This design was run with a modified .lib file in place of the original IHP SG13G2 PDK's. Gate delays, capacitances and power were changed (see the excerpt below), so these are not the results of the original IHP SG13G2. The PDK's .lef, .gds and wire RC files are unchanged.

`config.mk`:
```
export PLATFORM = ihp-sg13g2
export DESIGN_NAME = uart_tx_buffered_flat
export DESIGN_NICKNAME = d
export VERILOG_FILES = /design/src/rtl/uart_tx_buffered_if.sv /design/src/rtl/uart_tx_buffered.sv /design/src/flat_wrapper.sv
export SDC_FILE = /design/constraint.sdc
export NUM_CORES = 1
export LEC_CHECK = 0
export BUFFER_PORTS_ARGS = -buffer_cell sg13g2_buf_2
export CAP_MARGIN = 10
export CORE_ASPECT_RATIO = 1.1
export CORE_MARGIN = 30
export CORE_UTILIZATION = 55
export DETAILED_ROUTE_END_ITERATION = 10
export LIB_FILES = /design/modified/sg13g2_stdcell_typ_1p20V_25C.lib
export PLACE_DENSITY = 0.82
export SLEW_MARGIN = 20
export SYNTH_ARGS = -nofsm -noshare
export SYNTH_HDL_FRONTEND = slang
export SYNTH_SLANG_ARGS = --single-unit
```
`constraint.sdc`:
```
create_clock -name clk -period 1.4 [get_ports clk]
set_input_delay 0.28 -clock clk [delete_from_list [all_inputs] [get_ports clk]]
set_output_delay 0.28 -clock clk [all_outputs]
set_load 0.1 [all_outputs]
```
`src/rtl/uart_tx_buffered_if.sv`:
```
// rtl/uart_tx_buffered_if.sv - byte send handshake between producer and buffered UART transmitter
interface uart_tx_buffered_if;
  logic       valid_send;
  logic [7:0] data_send;
  logic       ready_send;

  modport master (output valid_send, output data_send, input ready_send);
  modport slave  (input valid_send, input data_send, output ready_send);
endinterface

```
`src/rtl/uart_tx_buffered.sv`:
```
// rtl/uart_tx_buffered.sv - buffered 8N1 UART transmitter, FIFO-fed, LSB-first
module uart_tx_buffered #(
  parameter int CLK_PER_HALF_BIT = 868,
  parameter int FIFO_AW          = 4
) (
  input  logic                clk,
  input  logic                rstn,
  uart_tx_buffered_if.slave   send,
  output logic                UART_TX,
  output logic                busy,
  output logic [FIFO_AW:0]    fifo_count
);
  localparam int BIT_CYC = 2 * CLK_PER_HALF_BIT;
  localparam int CW      = $clog2(BIT_CYC);
  localparam int DEPTH   = 1 << FIFO_AW;
  localparam logic [CW-1:0]    BAUD_LAST = CW'(BIT_CYC - 1);
  localparam logic [FIFO_AW:0] FULL      = {1'b1, {FIFO_AW{1'b0}}};

  typedef enum logic [1:0] {IDLE, START, DATA, STOP} state_t;

  state_t              state, state_n;
  logic [CW-1:0]       baud, baud_n;
  logic [2:0]          bit_idx, bit_idx_n;
  logic [7:0]          shift, shift_n;
  logic                tx, tx_n;
  logic                baud_done;
  logic                push, pop;
  logic                not_empty;
  logic [7:0]          mem [DEPTH];
  logic [FIFO_AW-1:0]  wr_ptr, rd_ptr;
  logic [FIFO_AW:0]    count;

  // ready depends only on the registered count, never on valid_send
  assign send.ready_send = (count != FULL);
  assign push            = send.valid_send & send.ready_send;
  assign not_empty       = (count != '0);
  assign baud_done       = (baud == BAUD_LAST);

  always_ff @(posedge clk) begin
    if (push) begin
      mem[wr_ptr] <= send.data_send;
    end
  end

  always_ff @(posedge clk or negedge rstn) begin
    if (!rstn) begin
      wr_ptr <= '0;
      rd_ptr <= '0;
      count  <= '0;
    end else begin
      if (push) begin
        wr_ptr <= wr_ptr + FIFO_AW'(1);
      end
      if (pop) begin
        rd_ptr <= rd_ptr + FIFO_AW'(1);
      end
      case ({push, pop})
        2'b10:   count <= count + (FIFO_AW+1)'(1);
        2'b01:   count <= count - (FIFO_AW+1)'(1);
        default: count <= count;
      endcase
    end
  end

  always_ff @(posedge clk or negedge rstn) begin
    if (!rstn) begin
      state   <= IDLE;
      baud    <= '0;
      bit_idx <= '0;
      shift   <= '0;
      tx      <= 1'b1;
    end else begin
      state   <= state_n;
      baud    <= baud_n;
      bit_idx <= bit_idx_n;
      shift   <= shift_n;
      tx      <= tx_n;
    end
  end

  always_comb begin
    state_n   = state;
    baud_n    = baud;
    bit_idx_n = bit_idx;
    shift_n   = shift;
    tx_n      = tx;
    pop       = 1'b0;
    case (state)
      IDLE: begin
        tx_n   = 1'b1;
        baud_n = '0;
        if (not_empty) begin
          pop     = 1'b1;
          shift_n = mem[rd_ptr];
          tx_n    = 1'b0;
          state_n = START;
        end
      end
      START: begin
        if (baud_done) begin
          baud_n    = '0;
          bit_idx_n = '0;
          tx_n      = shift[0];
          state_n   = DATA;
        end else begin
          baud_n = baud + CW'(1);
        end
      end
      DATA: begin
        if (baud_done) begin
          baud_n = '0;
          if (bit_idx == 3'd7) begin
            tx_n    = 1'b1;
            state_n = STOP;
          end else begin
            // line always carries shift[0]; the next bit is shift[1]
            bit_idx_n = bit_idx + 3'd1;
            shift_n   = {1'b0, shift[7:1]};
            tx_n      = shift[1];
          end
        end else begin
          baud_n = baud + CW'(1);
        end
      end
      STOP: begin
        if (baud_done) begin
          baud_n = '0;
          if (not_empty) begin
            pop     = 1'b1;
            shift_n = mem[rd_ptr];
            tx_n    = 1'b0;
            state_n = START;
          end else begin
            tx_n    = 1'b1;
            state_n = IDLE;
          end
        end else begin
          baud_n = baud + CW'(1);
        end
      end
      default: begin
        tx_n    = 1'b1;
        baud_n  = '0;
        state_n = IDLE;
      end
    endcase
  end

  assign UART_TX    = tx;
  assign busy       = (state != IDLE) | not_empty;
  assign fifo_count = count;

endmodule

```
`src/flat_wrapper.sv`:
```
// flat-port wrapper written by rule: the top's interface ports become plain ports
module uart_tx_buffered_flat 
#(
  parameter int CLK_PER_HALF_BIT = 868,
  parameter int FIFO_AW          = 4
)
  (clk, rstn, UART_TX, busy, fifo_count, send_valid_send, send_data_send, send_ready_send);
  uart_tx_buffered_if send_i ();
  input  logic clk;
  input  logic rstn;
  output logic UART_TX;
  output logic busy;
  output logic [FIFO_AW:0] fifo_count;
  input wire logic [$bits(send_i.valid_send)-1:0] send_valid_send;
  input wire logic [$bits(send_i.data_send)-1:0] send_data_send;
  output wire logic [$bits(send_i.ready_send)-1:0] send_ready_send;
  assign send_i.valid_send = send_valid_send;
  assign send_i.data_send = send_data_send;
  assign send_ready_send = send_i.ready_send;
  uart_tx_buffered #(.CLK_PER_HALF_BIT(CLK_PER_HALF_BIT), .FIFO_AW(FIFO_AW)) u_core (.clk(clk), .rstn(rstn), .send(send_i), .UART_TX(UART_TX), .busy(busy), .fifo_count(fifo_count));
endmodule
```
`ihp-sg13g2_excerpts/config.mk`:
```
# Some lines of ihp-sg13g2/config.mk
# A value set with ?= is a default, which the design's own settings replace.
export DONT_USE_CELLS += \
sg13g2_lgcp_1 \
sg13g2_sighold \
sg13g2_slgcp_1 \
sg13g2_dfrbp_2
export IO_PLACER_V ?= Metal2
export IO_PLACER_H ?= Metal3
export MIN_ROUTING_LAYER    ?= Metal2
export MAX_ROUTING_LAYER    ?= Metal5
```
`ihp-sg13g2_excerpts/tech.lef`:
```
# Some lines of ihp-sg13g2/lef/sg13g2_tech.lef
LAYER Metal1
  TYPE ROUTING ;
  DIRECTION HORIZONTAL ;
  PITCH 0.42 ;
  WIDTH 0.16 ;
END Metal1
LAYER Metal2
  TYPE ROUTING ;
  DIRECTION VERTICAL ;
  PITCH 0.48 ;
  WIDTH 0.20 ;
END Metal2
LAYER Metal3
  TYPE ROUTING ;
  DIRECTION HORIZONTAL ;
  PITCH 0.42 ;
  WIDTH 0.20 ;
END Metal3
LAYER Metal4
  TYPE ROUTING ;
  DIRECTION VERTICAL ;
  PITCH 0.48 ;
  WIDTH 0.20 ;
END Metal4
LAYER Metal5
  TYPE ROUTING ;
  DIRECTION HORIZONTAL ;
  PITCH 0.42 ;
  WIDTH 0.20 ;
END Metal5
# Some lines of ihp-sg13g2/lef/sg13g2_stdcell.lef
SITE CoreSite
  CLASS CORE ;
  SIZE 0.48 BY 3.78 ;
END CoreSite
```
`ihp-sg13g2_excerpts/setRC.tcl`:
```
# Some lines of ihp-sg13g2/setRC.tcl
# Resistance in kohm and capacitance in pF, per um of wire. Final timing uses extracted values instead.
set_layer_rc -layer Metal2 -resistance 2.53519E-03 -capacitance 1.69121E-04
set_layer_rc -layer Metal3 -resistance 1.54329E-03 -capacitance 1.82832E-04
set_layer_rc -layer Metal4 -resistance 6.31424E-04 -capacitance 1.66454E-04
set_layer_rc -layer Metal5 -resistance 6.84051E-04 -capacitance 8.57431E-05
set_wire_rc -signal -resistance 2.07259E-03 -capacitance 1.73072E-04
set_wire_rc -clock -resistance 2.48603E-03 -capacitance 1.44812E-04
```
`ihp-sg13g2_excerpts/modified/cells.lib`:
```
/* modified .lib (not the original values) */
/* An excerpt, not the whole library; the values are the modified ones that the flow read. Cells:
   for some kinds of gate, the type with the most instances after synthesis (run 1). It also covers
   part of the worst setup path after synthesis (run 1). Some of that path's arcs have their delay
   table, with only the index points near the path's slews and loads. Further tables are examples,
   with their first few index points only. Everything else is left out. */
/* /design/modified/sg13g2_stdcell_typ_1p20V_25C.lib (modified) */
library (sg13g2_stdcell_typ_1p20V_25C) {
  delay_model : table_lookup;
  capacitive_load_unit (1,pf);
  leakage_power_unit : "1pW";
  time_unit : "1ns";
  voltage_unit : "1V";
  nom_voltage : 1.2;
  power_lut_template (POWER_7x7ds1) {
    variable_1 : input_transition_time;
    variable_2 : total_output_net_capacitance;
  }
  lu_table_template (TIMING_DELAY_7x7ds1) {
    variable_1 : input_net_transition;
    variable_2 : total_output_net_capacitance;
  }
  power_lut_template (passive_POWER_7x1ds1) {
    variable_1 : input_transition_time;
  }
  cell (sg13g2_a21oi_1) {
    area : 9.072;
    cell_leakage_power : 112.187;
    pin (Y) {
      direction : "output";
      function : "!((A1*A2)+B1)";
      timing () {
        related_pin : "A1";
        timing_sense : negative_unate;
        timing_type : combinational;
        cell_rise (TIMING_DELAY_7x7ds1) {
          index_1 ("0.0186, 0.0966, 0.174");
          index_2 ("0.001, 0.0234, 0.039");
          values ( \
            "0.0534776, 0.203721, 0.306359", \
            "0.0828185, 0.240725, 0.343846", \
            "0.0988797, 0.271835, 0.376268" \
          );
        }
      }
    }
    pin (A1) {
      direction : "input";
      capacitance : 0.00346601;
      rise_capacitance : 0.00343381;
      fall_capacitance : 0.00349821;
    }
    pin (A2) {
      direction : "input";
      capacitance : 0.00350691;
      rise_capacitance : 0.00356019;
      fall_capacitance : 0.00345363;
    }
    pin (B1) {
      direction : "input";
      capacitance : 0.00331003;
      rise_capacitance : 0.00339112;
      fall_capacitance : 0.00322896;
    }
  }
  cell (sg13g2_and2_1) {
    area : 9.072;
    cell_leakage_power : 137.61;
    pin (X) {
      direction : "output";
      function : "(A*B)";
      timing () {
        related_pin : "B";
        timing_sense : positive_unate;
        timing_type : combinational;
        cell_rise (TIMING_DELAY_7x7ds1) {
          index_1 ("0.174, 0.3294, 0.6408, 1.263");
          index_2 ("0.001, 0.0234");
          values ( \
            "0.174461, 0.27504", \
            "0.217635, 0.321798", \
            "0.276751, 0.3919", \
            "0.354291, 0.488047" \
          );
        }
      }
    }
    pin (A) {
      direction : "input";
      capacitance : 0.00231373;
      rise_capacitance : 0.00231538;
      fall_capacitance : 0.00231207;
    }
    pin (B) {
      direction : "input";
      capacitance : 0.00230787;
      rise_capacitance : 0.00235644;
      fall_capacitance : 0.00225929;
    }
  }
  cell (sg13g2_buf_1) {
    area : 7.2576;
    cell_leakage_power : 109.214;
    pin (X) {
      direction : "output";
      function : "A";
      internal_power () {
        related_pin : "A";
        rise_power (POWER_7x7ds1) {
          index_1 ("0.0186, 0.0966, 0.174");
          index_2 ("0.001, 0.0234, 0.039");
          values ( \
            "0.0073716, 0.0079005, 0.00788692", \
            "0.00702153, 0.00745505, 0.00755412", \
            "0.00707054, 0.00738857, 0.00739969" \
          );
        }
      }
    }
    pin (A) {
      direction : "input";
      capacitance : 0.00242183;
      rise_capacitance : 0.00245322;
      fall_capacitance : 0.00239043;
    }
  }
  cell (sg13g2_buf_16) {
    area : 45.36;
    pin (X) {
      direction : "output";
      function : "A";
      timing () {
        related_pin : "A";
        timing_sense : positive_unate;
        timing_type : combinational;
        cell_fall (TIMING_DELAY_7x7ds1) {
          index_1 ("0.0966, 0.174, 0.3294, 0.6408");
          index_2 ("0.001, 0.3744, 0.624");
          values ( \
            "0.101159, 0.169567, 0.205588", \
            "0.125993, 0.196464, 0.232606", \
            "0.161915, 0.237275, 0.273512", \
            "0.211076, 0.295739, 0.332536" \
          );
        }
      }
    }
    pin (A) {
      direction : "input";
      capacitance : 0.0182434;
      rise_capacitance : 0.0185493;
      fall_capacitance : 0.0179375;
    }
  }
  cell (sg13g2_dfrbpq_1) {
    area : 48.9888;
    cell_leakage_power : 515.621;
    pin (Q) {
      direction : "output";
      function : "IQ";
      timing () {
        related_pin : "CLK";
        timing_sense : non_unate;
        timing_type : rising_edge;
        cell_fall (TIMING_DELAY_7x7ds1) {
          index_1 ("0.0186, 0.0966");
          index_2 ("0.108, 0.18");
          values ( \
            "0.333021, 0.466581", \
            "0.364681, 0.498628" \
          );
        }
      }
    }
    pin (CLK) {
      direction : "input";
      capacitance : 0.00307434;
      rise_capacitance : 0.00329598;
      fall_capacitance : 0.00281577;
      internal_power () {
        rise_power (passive_POWER_7x1ds1) {
          index_1 ("0.0186, 0.0966");
          values ( \
            "0.015576, 0.0150313" \
          );
        }
      }
    }
    pin (D) {
      direction : "input";
      capacitance : 0.00157578;
      rise_capacitance : 0.00156458;
      fall_capacitance : 0.00158699;
    }
    pin (RESET_B) {
      direction : "input";
      capacitance : 0.00564619;
      rise_capacitance : 0.00565721;
      fall_capacitance : 0.005637;
    }
    ff (IQ,IQN) {
      clear : "RESET_B'";
      clocked_on : "CLK";
      next_state : "D";
    }
  }
  cell (sg13g2_inv_1) {
    area : 5.4432;
    cell_leakage_power : 109.626;
    pin (Y) {
      direction : "output";
      function : "!(A)";
      timing () {
        related_pin : "A";
        timing_sense : negative_unate;
        timing_type : combinational;
        cell_rise (TIMING_DELAY_7x7ds1) {
          index_1 ("0.0186, 0.0966, 0.174");
          index_2 ("0.001, 0.0234, 0.039");
          values ( \
            "0.0217986, 0.0899907, 0.135825", \
            "0.0422234, 0.135022, 0.182683", \
            "0.0524269, 0.170692, 0.223911" \
          );
        }
      }
    }
    pin (A) {
      direction : "input";
      capacitance : 0.00301082;
      rise_capacitance : 0.00306516;
      fall_capacitance : 0.0029565;
    }
  }
  cell (sg13g2_mux2_1) {
    area : 18.144;
    cell_leakage_power : 243.876;
    pin (X) {
      direction : "output";
      function : "(!S*A0)+(S*A1)";
      timing () {
        related_pin : "A0";
        timing_sense : positive_unate;
        timing_type : combinational;
        cell_rise (TIMING_DELAY_7x7ds1) {
          index_1 ("0.0186, 0.0966, 0.174");
          index_2 ("0.001, 0.0234, 0.039");
          values ( \
            "0.0878716, 0.166418, 0.21579", \
            "0.127371, 0.206288, 0.255768", \
            "0.154251, 0.234161, 0.283799" \
          );
        }
      }
      internal_power () {
        related_pin : "S";
        rise_power (POWER_7x7ds1) {
          index_1 ("0.0186, 0.0966, 0.174");
          index_2 ("0.001, 0.0234, 0.039");
          values ( \
            "0.0114367, 0.0119163, 0.0119509", \
            "0.0113216, 0.0117769, 0.0118505", \
            "0.0112823, 0.0116484, 0.011726" \
          );
        }
      }
    }
    pin (A0) {
      direction : "input";
      capacitance : 0.00283616;
      rise_capacitance : 0.00287947;
      fall_capacitance : 0.00279284;
    }
    pin (A1) {
      direction : "input";
      capacitance : 0.0029423;
      rise_capacitance : 0.00298544;
      fall_capacitance : 0.00289917;
    }
    pin (S) {
      direction : "input";
      capacitance : 0.00515132;
      rise_capacitance : 0.00519852;
      fall_capacitance : 0.00510411;
    }
  }
  cell (sg13g2_nand2_1) {
    area : 7.2576;
    cell_leakage_power : 79.6207;
    pin (Y) {
      direction : "output";
      function : "!(A*B)";
      timing () {
        related_pin : "B";
        timing_sense : negative_unate;
        timing_type : combinational;
        cell_fall (TIMING_DELAY_7x7ds1) {
          index_1 ("0.0186, 0.0966");
          index_2 ("0.0648, 0.108, 0.18");
          values ( \
            "0.273349, 0.43557, 0.705387", \
            "0.308243, 0.470488, 0.740938" \
          );
        }
      }
    }
    pin (A) {
      direction : "input";
      capacitance : 0.00268391;
      rise_capacitance : 0.00272271;
      fall_capacitance : 0.00264512;
    }
    pin (B) {
      direction : "input";
      capacitance : 0.00276965;
      rise_capacitance : 0.00287931;
      fall_capacitance : 0.00265999;
    }
  }
  cell (sg13g2_nor2_1) {
    area : 7.2576;
    cell_leakage_power : 91.2159;
    pin (Y) {
      direction : "output";
      function : "!(A+B)";
    }
    pin (A) {
      direction : "input";
      capacitance : 0.00343597;
      rise_capacitance : 0.00340376;
      fall_capacitance : 0.00346817;
    }
    pin (B) {
      direction : "input";
      capacitance : 0.00329854;
      rise_capacitance : 0.00338183;
      fall_capacitance : 0.00321523;
    }
  }
  cell (sg13g2_nor4_2) {
    area : 21.7728;
    pin (Y) {
      direction : "output";
      function : "!(A+B+C+D)";
      timing () {
        related_pin : "A";
        timing_sense : negative_unate;
        timing_type : combinational;
        cell_rise (TIMING_DELAY_7x7ds1) {
          index_1 ("0.0186, 0.0966, 0.174");
          index_2 ("0.001, 0.0468");
          values ( \
            "0.126773, 0.44017", \
            "0.155792, 0.469817", \
            "0.174778, 0.492086" \
          );
        }
      }
    }
    pin (A) {
      direction : "input";
      capacitance : 0.00650753;
      rise_capacitance : 0.00643236;
      fall_capacitance : 0.0065827;
    }
    pin (B) {
      direction : "input";
      capacitance : 0.00646039;
      rise_capacitance : 0.00644079;
      fall_capacitance : 0.00647998;
    }
    pin (C) {
      direction : "input";
      capacitance : 0.00640943;
      rise_capacitance : 0.00644117;
      fall_capacitance : 0.00637769;
    }
    pin (D) {
      direction : "input";
      capacitance : 0.00625339;
      rise_capacitance : 0.00646211;
      fall_capacitance : 0.00604466;
    }
  }
  cell (sg13g2_o21ai_1) {
    area : 9.072;
    cell_leakage_power : 249.481;
    pin (Y) {
      direction : "output";
      function : "!((A1+A2)*B1)";
      timing () {
        related_pin : "A1";
        timing_sense : negative_unate;
        timing_type : combinational;
        cell_rise (TIMING_DELAY_7x7ds1) {
          index_1 ("0.0186, 0.0966, 0.174");
          index_2 ("0.001, 0.0234");
          values ( \
            "0.0601573, 0.201264", \
            "0.0858135, 0.230429", \
            "0.102496, 0.255389" \
          );
        }
      }
    }
    pin (A1) {
      direction : "input";
      capacitance : 0.00310183;
      rise_capacitance : 0.00318705;
      fall_capacitance : 0.00301661;
    }
    pin (A2) {
      direction : "input";
      capacitance : 0.00307335;
      rise_capacitance : 0.00324534;
      fall_capacitance : 0.00290137;
    }
    pin (B1) {
      direction : "input";
      capacitance : 0.00295286;
      rise_capacitance : 0.00303565;
      fall_capacitance : 0.00287007;
    }
  }
  cell (sg13g2_or4_1) {
    area : 14.5152;
    cell_leakage_power : 156.377;
    pin (X) {
      direction : "output";
      function : "(A+B+C+D)";
      timing () {
        related_pin : "A";
        timing_sense : positive_unate;
        timing_type : combinational;
        cell_rise (TIMING_DELAY_7x7ds1) {
          index_1 ("0.0186, 0.0966");
          index_2 ("0.001, 0.0234");
          values ( \
            "0.055391, 0.112497", \
            "0.0907166, 0.147697" \
          );
        }
      }
    }
    pin (A) {
      direction : "input";
      capacitance : 0.00230319;
      rise_capacitance : 0.00231491;
      fall_capacitance : 0.00229147;
    }
    pin (B) {
      direction : "input";
      capacitance : 0.00222246;
      rise_capacitance : 0.0022537;
      fall_capacitance : 0.00219123;
    }
    pin (C) {
      direction : "input";
      capacitance : 0.00219331;
      rise_capacitance : 0.00223868;
      fall_capacitance : 0.00214794;
    }
    pin (D) {
      direction : "input";
      capacitance : 0.00212024;
      rise_capacitance : 0.00221305;
      fall_capacitance : 0.00202743;
    }
  }
  cell (sg13g2_tiehi) {
    area : 7.2576;
    cell_leakage_power : 97.551;
    pin (L_HI) {
      direction : "output";
      function : "1";
    }
  }
  cell (sg13g2_xnor2_1) {
    area : 14.5152;
    cell_leakage_power : 307.732;
    pin (Y) {
      direction : "output";
      function : "!(A^B)";
      timing () {
        related_pin : "A";
        timing_sense : non_unate;
        timing_type : combinational;
        cell_rise (TIMING_DELAY_7x7ds1) {
          index_1 ("0.0186, 0.0966");
          index_2 ("0.001, 0.0234, 0.039");
          values ( \
            "0.0685391, 0.234883, 0.348197", \
            "0.103242, 0.275415, 0.389188" \
          );
        }
      }
    }
    pin (A) {
      direction : "input";
      capacitance : 0.00618397;
      rise_capacitance : 0.00622048;
      fall_capacitance : 0.00614746;
    }
    pin (B) {
      direction : "input";
      capacitance : 0.00559714;
      rise_capacitance : 0.00562057;
      fall_capacitance : 0.00557371;
    }
  }
}
```
Results with the modified .lib:
# Yosys cells after proc, flatten, opt, wreduce, memory -nomap -nowiden
# Memories as Yosys holds them, arrays and structs flattened.
# Index checks and enable logic that the tools add are counted.
[op_classes] addsub=6 n_eq_ne=14 muxes=30 bitwise_logic=2 reduce_logical=11
[op_table] cell="$mux W8" count=4
[op_table] cell="$pmux W8 S3" count=1
[op_table] cell="$pmux W11 S2" count=1
[op_table] cell="$add A11 B1 Y11 const B" count=1
[op_table] cell="$eq A11 B11 Y1 const B" count=1
[op_table] cell="$mux W11" count=1
[op_table] cell="$mux W1" count=10
[op_table] cell="$mux W2" count=5
[op_table] cell="$ne A2 B1 Y1 const B" count=5
[op_table] cell="$pmux W5 S2" count=1
[op_table] cell="$mux W3" count=3
[op_table] cell="$add A4 B1 Y4 const B" count=2
[op_table] cell="$pmux W2 S4" count=1
[op_table] cell="$reduce_and A4 Y1" count=2
[op_table] cell="$eq A2 B2 Y1 const B" count=3
[op_table] cell="$pmux W3 S2" count=1
[op_table] cell="$reduce_bool A2 Y1" count=3
[op_table] cell="$add A5 B1 Y5 const B" count=1
[op_table] cell="$ne A5 B5 Y1 const B" count=1
[op_table] cell="$reduce_and A5 Y1" count=1
[op_table] cell="$reduce_bool A5 Y1" count=1
[op_table] cell="$sub A5 B1 Y5 const B" count=1
[op_table] cell="$eq A2 B1 Y1 const B" count=2
[op_table] cell="$pmux W1 S4" count=1
[op_table] cell="10 further kinds" count=10
[totals] ff_bits=38 ram_bits=128 inputBits=11 output_inout_bits=8 elab_cells=72 memories=1
[memory_table] memory="u_core.mem" words=16 width=8 rd=1 rd_clocked_by_memory_dff=0 wr=1 line_no="uart_tx_buffered.sv:29" text="logic [7:0] mem [DEPTH];"

# Depth between registers and ports, before layout
# Gate-level depths: netlist (run 1).
[logic_depth] ltp_word=6 depth_mapped=8

# Least setup slack after synthesis (run 1)
# Ideal clock, no wire load.
[synth_path] kind="reg-to-output" from="register u_core.count[0] (netlist: u_core.fifo_count[0])" to="output port busy" arrival_time_ps=1530 required_time_ps=1120 setup_slack_ps=-410 path_stages_with_launch=5 n_path_buf=1 path_cell_list="dfrbpq_1 > buf_16 > nor4_2 > and2_1 > nand2_1"
[synth_via] elab_chain_len=2
[synth_lines] element="start, declared" line_no="uart_tx_buffered.sv:31" text="logic [FIFO_AW:0] count;"
[synth_lines] element="start signal, assigned" line_no="uart_tx_buffered.sv:58" text="2'b10: count <= count + (FIFO_AW+1)'(1);"
[synth_lines] element="start signal, assigned" line_no="uart_tx_buffered.sv:59" text="2'b01: count <= count - (FIFO_AW+1)'(1);"
[synth_lines] element="start signal, assigned" line_no="uart_tx_buffered.sv:60" text="default: count <= count;"
[synth_lines] element="$reduce_bool A5 Y1" line_no="uart_tx_buffered.sv:36" text="assign not_empty = (count != '0);"
[synth_lines] element="$or A1 B1 Y1" line_no="uart_tx_buffered.sv:150" text="assign busy = (state != IDLE) | not_empty;"
[synth_lines] element="end, declared" line_no="flat_wrapper.sv:12" text="output logic busy;"
# Every way passes these cells.

# Worst setup path after layout (run 1)
[layout_path] from="register u_core.count[2] (netlist: u_core.fifo_count[2])" to="output port busy"
# The elaborated chain is that of the path after synthesis.

# Use of the excerpt's cells after synthesis (run 1)
[synth_cell_usage] cell="dfrbpq_1" count=166 area_um2=8132.1
[synth_cell_usage] cell="mux2_1" count=151 area_um2=2739.7
[synth_cell_usage] cell="buf_1" count=31 area_um2=225.0
[synth_cell_usage] cell="nor2_1" count=27 area_um2=196.0
[synth_cell_usage] cell="nand2_1" count=23 area_um2=166.9
[synth_cell_usage] cell="o21ai_1" count=19 area_um2=172.4
[synth_cell_usage] cell="xnor2_1" count=13 area_um2=188.7
[synth_cell_usage] cell="inv_1" count=12 area_um2=65.3
[synth_cell_usage] cell="a21oi_1" count=10 area_um2=90.7
[synth_cell_usage] cell="and2_1" count=6 area_um2=54.4
[synth_cell_usage] cell="nor4_2" count=3 area_um2=65.3
[synth_cell_usage] cell="buf_16" count=1 area_um2=45.4
[synth_cell_usage] cell="or4_1" count=1 area_um2=14.5
[synth_cell_usage] cell="tiehi" count=1 area_um2=7.3
[synth_cell_usage] cell="types not in the excerpt (21)" count=126 area_um2=2378.5
[synth_cell_usage] cell="total" count=590 area_um2=14542.2

# Cell delays on the worst setup path before layout (run 1)
# Ideal clock, no wire load.
[synth_launch] kind="reg-to-output" launch_clk_at_ns=0.0000
[synth_path_arcs] cell="dfrbpq_1" arc="CLK to Q" edge_in_out="rise to fall" input_slew_ns=0.0000 load_cap_pF=0.1179 arc_delay_ns=0.3439 out_arrival_ns=0.3439
[synth_path_arcs] cell="buf_16" arc="A to X" edge_in_out="fall to fall" input_slew_ns=0.3032 load_cap_pF=0.0380 arc_delay_ns=0.1633 out_arrival_ns=0.5072
[synth_path_arcs] cell="nor4_2" arc="A to Y" edge_in_out="fall to rise" input_slew_ns=0.0360 load_cap_pF=0.0289 arc_delay_ns=0.3243 out_arrival_ns=0.8315
[synth_path_arcs] cell="and2_1" arc="B to X" edge_in_out="rise to rise" input_slew_ns=0.3674 load_cap_pF=0.0094 arc_delay_ns=0.2643 out_arrival_ns=1.0958
[synth_path_arcs] cell="nand2_1" arc="B to Y" edge_in_out="rise to fall" input_slew_ns=0.0833 load_cap_pF=0.1000 arc_delay_ns=0.4345 out_arrival_ns=1.5303
[synth_path_end] arrival_time_ns=1.5303 required_time_ns=1.1200 setup_slack_ns=-0.4103

Results with the modified .lib:
==> results of run 1 <==
-- cells in the final DEF, fill, tap and decap left out, types with 10 or more instances in the layout --
| cell type | count |
|---|---|
| mux2_1 | 151 |
| nor2_1 | 27 |
| tiehi | 128 |
| dfrbpq_2 | 11 |
| nand2_1 | 18 |
| o21ai_1 | 19 |
| dfrbpq_1 | 155 |
| a21oi_1 | 10 |
| buf_2 | 30 |
| buf_4 | 11 |
| buf_1 | 64 |
| buf_16 | 17 |
| xnor2_1 | 13 |
| buf_8 | 53 |
| mux4_1 | 32 |
| inv_1 | 18 |
-- flip-flops by register name, summed over array words and instances, names as in the netlist, 2 cells and up --
| signal | count |
|---|---|
| u_core.wr_ptr | 4 |
| u_core.mem | 128 |
| u_core.bit_idx | 3 |
| u_core.baud | 11 |
| u_core.rd_ptr | 4 |
| u_core.shift | 8 |
| u_core.state | 2 |
| u_core.fifo_count | 5 |
-- area by class of cell --
class | count | area share [%]
clock buffer | 51 | 8.52
clock inverter | 6 | 0.183
multi-input combinational | 351 | 32.2
inverter | 12 | 0.366
tie | 128 | 5.21
sequential | 166 | 45.7
timing repair buffer | 124 | 7.85
-- worst reg2reg max path, delay by kind of cell (launching register included) --
family                 cells  stage delay (ns)
and+or+nand+nor            3             0.41
DFF                        1             0.16
AOI/OAI and AO/OA          1             0.07
muxes                      1             0.20
buffers and inverters      4             0.51
-- metrics by stage --
stage / hold WS, ns / power [W] / utilization (%) / worst slack [ns] / TNS [ns]
after floorplan: 0.240 / 0.0161 / - / -0.119 / -11.13
after global placement: 0.253 / 0.0166 / 60.8 / 0.0415 / 0
after detailed placement: 0.259 / 0.0168 / 60.8 / -0.0233 / -0.112
after CTS: 0.107 / 0.0228 / 67.1 / -0.0825 / -0.180
after global routing: 0.100 / 0.0234 / 67.8 / -0.155 / -2.02
final: 0.125 / 0.0228 / 67.8 / -0.0823 / -0.338
-- final timing paths --
path | start | end | slack, ns | cells after the start
max in group asynchronous | rstn | u_core.rd_ptr[2]$_DFFE_PN0P_ | 0.87 | 3
worst max-delay path | u_core.fifo_count[2]$_DFFE_PN0P_ | busy | -0.08 | 5
min in group clk | send_data_send[0] | u_core.mem[0][0]$_DFFE_PP_ | 0.13 | 2
worst max register to register | u_core.baud[6]$_DFF_PN0_ | u_core.shift[5]$_DFFE_PN0P_ | -0.04 | 9
worst min-delay path | rstn | u_core.baud[0]$_DFF_PN0_ | 0.13 | 1
worst min register to register | u_core.baud[0]$_DFF_PN0_ | u_core.baud[0]$_DFF_PN0_ | 0.25 | 1
-- power by group --
part / switching, W / internal [W] / total [W]
clock: 0.00162 / 0.00441 / 0.00603
combinational: 0.00125 / 0.00219 / 0.00343
sequential: 0.000711 / 0.0126 / 0.0133
total: 0.00358 / 0.0192 / 0.0228
-- cells by family (layout without fill, tap and decap cells) --
group	count (synthesis)	count (layout)	synth area share, %
xor gates and xnor gates	21	21	2.10
DFF	166	166	55.9
AOI/OAI and AO/OA	42	42	2.94
buffers and inverters	72	193	5.03
muxes	183	183	27.2
other	1	128	0.0499
and+or+nand+nor	105	105	6.74
-- Yosys cell counts (6+ instances only) --
library cell / number / area, um2
nor2_1: 27 / 196
inv_1: 12 / 65.3
dfrbpq_1: 166 / 8130
mux4_1: 32 / 1220
xnor2_1: 13 / 189
nand2_1: 23 / 167
nand3_1: 9 / 81.6
buf_4: 10 / 145
buf_2: 12 / 109
xor2_1: 8 / 116
a22oi_1: 6 / 65.1
nand4_1: 7 / 76.2
and2_1: 6 / 54.4
mux2_1: 151 / 2740
o21ai_1: 19 / 172
buf_1: 31 / 225
buf_8: 6 / 142
nor3_1: 7 / 63.5
a21oi_1: 10 / 90.7
-- layer usage --
metal | wire length, um | vias to the layer above
Metal1 | - | 2649
Metal2 | 13900 | 2422
Metal3 | 9890 | 104
Metal4 | 674 | 0
Metal5 | 0 | -
-- repair_timing --
item                                    4_1_cts  5_1_grt
endpoints found under the setup margin       13       48
endpoints found under the hold margin         0        0
setup buffers                                11       13
pin swaps                                     7       11
gates resized for setup                       8       21
==> metrics.txt, run 1 <==
status complete, but fails checks; violations in the final reports fanout limit, setup timing; Crit Path Category reg -> out; share of layout cells above drive strength 1 17.1%; clk slew on worst S/H paths 0.03 ns; cts hold-fix bufs 0; max-cap check violation count 0; Critical Path Fanout Max 2; Max Fclk 675 MHz; Via density 6.18; Total GRT Usage 6.56%; Non-Filler Instances 838; CTS Buffer Depth 3; Synth cell types 35; critical path arrival 1.20 ns; GRT busiest layer Metal2; CP Cell Sequence nor4_2, buf_2, and2_2, nand2_2, buf_16; footprint of the multi-input gates 5730 um2; power per standard cell area 1280 nW/um2; final non-filler cell area 17800 um2; FF+latch area 8150 um2; element type at the critical path start flop; fin crit share 106%; ANT nets after route 0; placed cell count 757; fill count 1058; P_leak 1000 nW; CTS Buf Count 49; area delta synth->final 22.6%; Worst EP required 1.12 ns; GP Congestion 0.474; Metal4 usage 0.328%; register area share after synthesis 55.9%; Final setup viols 10; Tightest Pin Transition 0.338 ns; worst min path class in -> async; Die Width 215 um; diode count 0; GR Util Metal2 16.7%; Die Area 49600 um2; routed len/inst 29.2 um; post-place instance area 16000 um2; WL final 24.4 mm; pin count of the biggest net entering global routing 17; Bufs and invs on worst path 2; I/O pin count 19; # clock sinks 166; fin crit period 1.48 ns; Tap Count 0; vias in the first global route 5429; area of the mapped netlist 14500 um2; FP Rows 45; # nets final 843; first-pass GRT wire length 37.7 mm; initial core utilization 55.3%; pins over their fanout limit 1; Final Skew 0.00404 ns; Post-DP HPWL 17.6 mm; CP Capture Type output port; RSZ-0062 raised after global routing true; Slowest-stage cell, CP nor4_2; Clk Latency, worst-skew pair 0.39 ns; routed via count 5175; post-synthesis register bit count 166; Mean Syn Cell Area 24.6 um2; initial drt markers 238; Slew HR 86.5%; Final Hold Vio Count 0; Core Region 26300 um2; Die H 231 um; root buf cell buf_8; max-slew violation count 0; antenna violations before repair 0; VDD IR max 12.4 mV; global route total overflow 0; synth warn 1; DR DRC count 0; CP peak stage delay 0.19 ns; maximum level of the CTS H-tree 5; port bufs 18; worst setup margin -0.0823 ns; crit-path leading delay family simple AND/OR/NAND/NOR gates; cells after synthesis 590; CTS tree built; Primary FF master, synth dfrbpq_1; Metal3 usage 9.87%; DRT Pass-1 Iters 4
Note: power is estimated with default switching activity, not from simulation.
==> inputs of run 2 (changes only) <==
--- a/config.mk
+++ b/config.mk
@@ -8,8 +8,8 @@
 export BUFFER_PORTS_ARGS = -buffer_cell sg13g2_buf_2
 export CAP_MARGIN = 10
 export CORE_ASPECT_RATIO = 1.1
-export CORE_MARGIN = 30
 export CORE_UTILIZATION = 55
+export CTS_CLUSTER_DIAMETER = 30
 export DETAILED_ROUTE_END_ITERATION = 10
 export LIB_FILES = /design/modified/sg13g2_stdcell_typ_1p20V_25C.lib
 export PLACE_DENSITY = 0.82
Results with the modified .lib:
==> run 2 against run 1 <==
Non-clock buffer count grew 6; critical path depth unchanged; critical endpoint unchanged; clock-buffer cell count down 2; the run still ends with fanout limit, setup timing unresolved; register-to-register slack improved by 0.06 ns; global-route usage is 2.0 points higher; fmax grew 1.7%; clock power about the same; worst hold slack lost 0.0034 ns; power is 0.49% higher; critical path type unchanged; final cell count rose by 0.48%.
==> metrics.txt, run 2 (synthesized netlist as in run 1, its figures left out) <==
status complete, but fails checks; commonest non-fill, non-tap cell in the layout dfrbpq_1; Worst EP required 1.12 ns (about the same); # nets final 849 (+0.71%); Max Fclk 686 MHz (+1.7%); power per standard cell area 1290 nW/um2 (+0.50%); Core Region 25700 um2 (-2.2%); pin count of the biggest net entering global routing 17 (unchanged); max reg flops 128 (unchanged); routed wl Metal3 9.74 mm (-1.5%); initial drt markers 287 (+21%); Slew HR 86.8% (+0.32 points); Non-Filler Instances 842 (+0.48%); largest registers u_core.mem: 128 flops, u_core.baud: 11 flops, u_core.shift: 8 flops; Clk Latency, worst-skew pair 0.39 ns (about the same); Critical Path Fanout Max 2 (unchanged); commonest non-fill, non-tap cells in the layout 159 x dfrbpq_1, 151 x mux2_1, 128 x tiehi, 71 x buf_1, 52 x buf_8; GP Congestion 0.454 (-4.1%); area delta synth->final 22.6% (about the same); r2r setup slk 0.02 ns (+0.06 ns); Min Hold Slack 0.122 ns (-0.00343 ns); cts hold-fix bufs 0 (unchanged); Via density 6.26 (+1.4%); VDD IR max 19.2 mV (+56%); total power 0.0229 W (+0.49%); max-cap check violation count 0 (unchanged); Tap Count 0 (unchanged); Final TNS setup -0.103 ns (+0.235 ns); DR DRC count 0 (unchanged); Slowest-stage cell, CP nor4_2; Total GRT Usage 8.57% (+2.0 points); Final setup viols 2 (-8); P_leak 931 nW (-7.0%); Post-DP HPWL 17.6 mm (+0.34%); reg2reg end u_core.rd_ptr[3]$_DFFE_PN0P_; Final Skew 0.00806 ns (+0.00402 ns); Crit Path Category reg -> out; CP Cell Sequence nor4_2, buf_2, and2_2, nand2_2, buf_16; Die Width 190 um (-12%); wl on Metal2 14.2 mm (+2.6%); element type at the critical path start flop; Die Area 39100 um2 (-21%); Tightest Pin Transition 0.330 ns (-0.00792 ns); maximum level of the CTS H-tree 5 (unchanged); CP Capture Type output port; routed len/inst 29.5 um (+1.1%); initial core utilization 56.6% (+1.3 points); FP Rows 44 (-2.2%); global route total overflow 0 (unchanged); Die H 206 um (-11%); clk slew on worst S/H paths 0.03 ns (about the same); # clock sinks 166 (unchanged); Reg2Reg Depth 6 (-3); port bufs 18 (unchanged); routed via count 5272 (+1.9%); Final Core Density 69.4% (+1.5 points); placed cell count 757 (unchanged); CTS Buffer Depth 3 (unchanged); fin crit period 1.46 ns (-0.0242 ns); DRT Pass-1 Iters 5 (+1); largest reg by FF count u_core.mem; pins over their fanout limit 1 (unchanged); diode count 0 (unchanged); root buf cell buf_8; worst min path class in -> async; RSZ-0062 raised after global routing true; ANT nets after route 0 (unchanged); WL final 24.8 mm (+1.6%); CP peak stage delay 0.17 ns (-0.02 ns); R2R Path Start u_core.baud[9]$_DFF_PN0_; worst setup margin -0.0580 ns (+0.0242 ns); DR WL Metal4 859 um (+27%); antenna violations before repair 0 (unchanged); critical path arrival 1.18 ns (-0.02 ns); fill count 1060 (+0.19%); share of layout cells above drive strength 1 16.6% (-0.44 points); Final Hold Vio Count 0 (unchanged); max-slew violation count 0 (unchanged); violations in the final reports fanout limit, setup timing; first-pass GRT wire length 38.1 mm (+1.2%); CTS Buf Count 49 (unchanged); vias in the first global route 5402 (-0.50%); fin crit share 104% (-1.7 points); I/O pin count 19 (unchanged); CTS tree built
[run 2: power breakdown]
group          total, W  internal (W)  switching (W)
Sequential       0.0133        0.0126       0.000717
Combinational   0.00355       0.00225        0.00129
Clock           0.00602       0.00439        0.00163
[run 2: final cells by class]
class                   count  area, um2  share of cell area [%]
multi-input cells         351       5750                    32.2
flip-flops and latches    166       8140                    45.7
repair buffers            130       1410                    7.89
clock inverters             6       32.7                   0.183
clock buffers              49       1500                    8.44
inverters                  12       65.3                   0.366
tie cells                 128        929                    5.21
[run 2: through the flow]
stage | setup WS, ns | instance area (um2)
5_1_grt | -0.141 | 17800
2_1_floorplan | -0.119 | 15600
6_report | -0.0580 | 17800
4_1_cts | -0.0674 | 17500
3_3_place_gp | 0.0385 | 15900
3_5_place_dp | -0.0179 | 15900
[run 2: what timing repair did]
action                     in CTS  in global routing
gates resized for setup         6                 31
setup endpoints to repair       6                112
pin swaps                       4                 15
setup buffers                   9                 24
[run 2: routing by layer]
layer	global-route usage (%)	vias to the layer above	share of wire, %
Metal1	-	2662	-
Metal2	23.5	2461	57
Metal3	12.0	149	39
Metal4	0.0688	0	3.5
Metal5	0	-	0
[run 2: worst max-delay path: cells and delay by family (launching register included)]
kind / cells / cell delay [ns]
buffers and inverters: 2 / 0.23
AND/OR/NAND/NOR: 3 / 0.41
flip-flops: 1 / 0.15
[run 2: worst max path at each step]
stage | start | to | cells after the start
6_report | u_core.fifo_count[0]$_DFFE_PN0P_ | busy | 5
3_5_place_dp | u_core.baud[9]$_DFF_PN0_ | u_core.fifo_count[3]$_DFFE_PN0P_ | 6
2_1_floorplan | u_core.fifo_count[2]$_DFFE_PN0P_ | u_core.mem[7][0]$_DFFE_PP_ | 8
4_1_cts | u_core.fifo_count[1]$_DFFE_PN0P_ | busy | 5
5_1_grt | u_core.fifo_count[0]$_DFFE_PN0P_ | busy | 5
3_3_place_gp | send_valid_send | u_core.mem[4][6]$_DFFE_PP_ | 7
==> inputs of run 3 (changes only) <==
--- a/config.mk
+++ b/config.mk
@@ -8,11 +8,11 @@
 export BUFFER_PORTS_ARGS = -buffer_cell sg13g2_buf_2
 export CAP_MARGIN = 10
 export CORE_ASPECT_RATIO = 1.1
-export CORE_UTILIZATION = 55
+export CORE_UTILIZATION = 60
 export CTS_CLUSTER_DIAMETER = 30
 export DETAILED_ROUTE_END_ITERATION = 10
 export LIB_FILES = /design/modified/sg13g2_stdcell_typ_1p20V_25C.lib
-export PLACE_DENSITY = 0.82
+export PLACE_DENSITY = 0.84
 export SLEW_MARGIN = 20
 export SYNTH_ARGS = -nofsm -noshare
 export SYNTH_HDL_FRONTEND = slang
==> constraint.sdc (replaced) <==
create_clock -name clk -period 1.9 [get_ports clk]
set_input_delay 0.38 -clock clk [delete_from_list [all_inputs] [get_ports clk]]
set_output_delay 0.38 -clock clk [all_outputs]
set_load 0.1 [all_outputs]
Results with the modified .lib:
==> run 3 against run 2 <==
The run ends with fanout limit unresolved; global-route usage increased by 0.69 points; worst setup slack improved by 0.16 ns; sequential power decreased by 26%; final cell count decreased by 6.4%; critical endpoint unchanged.
==> metrics.txt, run 3 (synthesized netlist as in run 1, its figures left out) <==
VDD IR max 12.3 mV (-36%); reg2reg end u_core.shift[5]$_DFFE_PN0P_; Clock Power Share 26.6% (+0.3 points); initial core utilization 62.0% (+5.4 points); fill count 902 (-15%); status complete, but fails checks; Die Width 183 um (-3.5%); Die Area 36400 um2 (-6.9%); violations in the final reports fanout limit; DRT Pass-1 Iters 4 (-1); r2r setup slk 0.25 ns (+0.23 ns); wl on Metal2 13.8 mm (-3.0%); WL final 24.3 mm (-2.3%); fin crit share 94.9%; largest registers u_core.mem: 128 flops, u_core.baud: 11 flops, u_core.shift: 8 flops; DR WL Metal4 811 um (-5.6%); largest reg by FF count u_core.mem; ANT nets after route 0 (unchanged); Via density 6.44 (+2.8%); fin crit period 1.80 ns; routed wl Metal3 9.65 mm (-0.89%); Post-DP HPWL 17.3 mm (-1.7%); first-pass GRT wire length 37.9 mm (-0.64%); power per standard cell area 984 nW/um2 (-23%); max reg flops 128 (unchanged); critical path arrival 1.42 ns (+0.24 ns); Tap Count 0 (unchanged); vias in the first global route 5274 (-2.4%); CP Capture Type output port; element type at the critical path start flop; FP Rows 42 (-4.5%); Tightest Pin Transition 0.761 ns (+0.431 ns); CTS tree built; Worst EP required 1.52 ns (+0.40 ns); routed len/inst 30.8 um (+4.4%); CTS Buf Count 49 (unchanged); Psw 0.00264 W (-28%); initial drt markers 452 (+57%); Clk Latency, worst-skew pair 0.39 ns (about the same); Gate power share 14.4% (-1.1 points); # clock sinks 166 (unchanged); share of layout cells above drive strength 1 11.0% (-5.6 points); area delta synth->final 16.5%; R2R Path Start u_core.baud[6]$_DFF_PN0_; cts hold-fix bufs 0 (unchanged); max-slew violation count 0 (unchanged); Final Skew 0.0112 ns (+0.00313 ns); RSZ-0062 raised after global routing false; Int Pwr 0.0140 W (-27%); worst min path class in -> async; Die H 198 um (-3.5%); Reg power frac 59.0% (+0.8 points); global route total overflow 0 (unchanged); Reg2Reg Depth 6 (unchanged); Core Region 23500 um2 (-8.7%); diode count 0 (unchanged); Slew HR 69.6% (-17 points); post_cts resized 1 (-5); I/O pin count 19 (unchanged); switching share of power 15.8% (-0.061 points); Critical path origin u_core.fifo_count[1]$_DFFE_PN0P_; Post-CTS Setup Inserts 0 (-9); commonest non-fill, non-tap cells in the layout 166 x dfrbpq_1, 151 x mux2_1, 128 x tiehi, 49 x buf_1, 33 x buf_8; antenna violations before repair 0 (unchanged); root buf cell buf_8; maximum level of the CTS H-tree 5 (unchanged); total power 0.0167 W (-27%); commonest non-fill, non-tap cell in the layout dfrbpq_1; routed via count 5073 (-3.8%); port bufs 18 (unchanged); DR DRC count 0 (unchanged); # nets final 795 (-6.4%); Final Hold Vio Count 0 (unchanged); GP Congestion 0.445 (-2.0%); max-cap check violation count 0 (unchanged); pin count of the biggest net entering global routing 17 (unchanged); clk slew on worst S/H paths 0.03 ns (about the same); Final TNS setup 0 ns (+0.103 ns); Crit Path Category reg -> out; P_leak 782 nW (-16%); pins over their fanout limit 1 (unchanged); Critical Path Fanout Max 7 (+5); Max Fclk 555 MHz; Final setup viols 0 (-2); CTS Buffer Depth 3 (unchanged); Total GRT Usage 9.26% (+0.69 points)
==> run 3: critical path, stage by stage (launching register included) <==
cell	delay, ns
dfrbpq_1	0.19
nor4_2	0.24
buf_2	0.18
and2_1	0.20
nand2_2	0.07
buf_4	0.16
==> run 3: worst max-delay path by stage <==
stage,to,cells past startpoint
global route,busy,5
finish,busy,5
CTS,busy,5
global placement,u_core.mem[11][2]$_DFFE_PP_,5
floorplan,send_ready_send,3
detailed placement,u_core.mem[11][3]$_DFFE_PP_,5
==> run 3: routing by layer <==
| layer | up-vias | global-route usage, % | part of all wire, % |
|---|---|---|---|
| Metal5 | - | 0 | 0.021 |
| Metal4 | 2 | 0.136 | 3.3 |
| Metal3 | 140 | 12.8 | 40 |
| Metal2 | 2380 | 25.6 | 57 |
| Metal1 | 2551 | - | - |
==> run 3: cell type report <==
| class | instances | area, um2 | share of cell area (%) |
|---|---|---|---|
| Sequential cell | 166 | 8130 | 48.0 |
| Multi-Input combinational cell | 351 | 5680 | 33.5 |
| Clock buffer | 49 | 1500 | 8.88 |
| Tie cell | 128 | 929 | 5.48 |
| Timing Repair Buffer | 76 | 606 | 3.58 |
| Inverter | 12 | 65.3 | 0.385 |
| Clock inverter | 6 | 32.7 | 0.193 |
==> run 3: power groups by stage <==
stage | clock (W) | sequential, W | combinational (W)
after global routing | 0.00463 | 0.00992 | 0.00256
after CTS | 0.00447 | 0.00983 | 0.00239
after global placement | 0 | 0.00980 | 0.00228
final | 0.00444 | 0.00983 | 0.00239
after floorplan | 0 | 0.00981 | 0.00202
after detailed placement | 0 | 0.00988 | 0.00236
==> run 3: metrics by stage <==
stage	std cells	cell area, um2	util [%]	hold slack, ns	setup WS (ns)
2_1_floorplan	717	15500	-	0.240	0.136
3_3_place_gp	733	15400	65.6	0.256	0.262
3_5_place_dp	733	15400	65.6	0.261	0.226
4_1_cts	788	16900	72.2	0.217	0.0454
5_1_grt	788	16900	72.2	0.207	0.0134
6_report	788	16900	72.2	0.236	0.0977
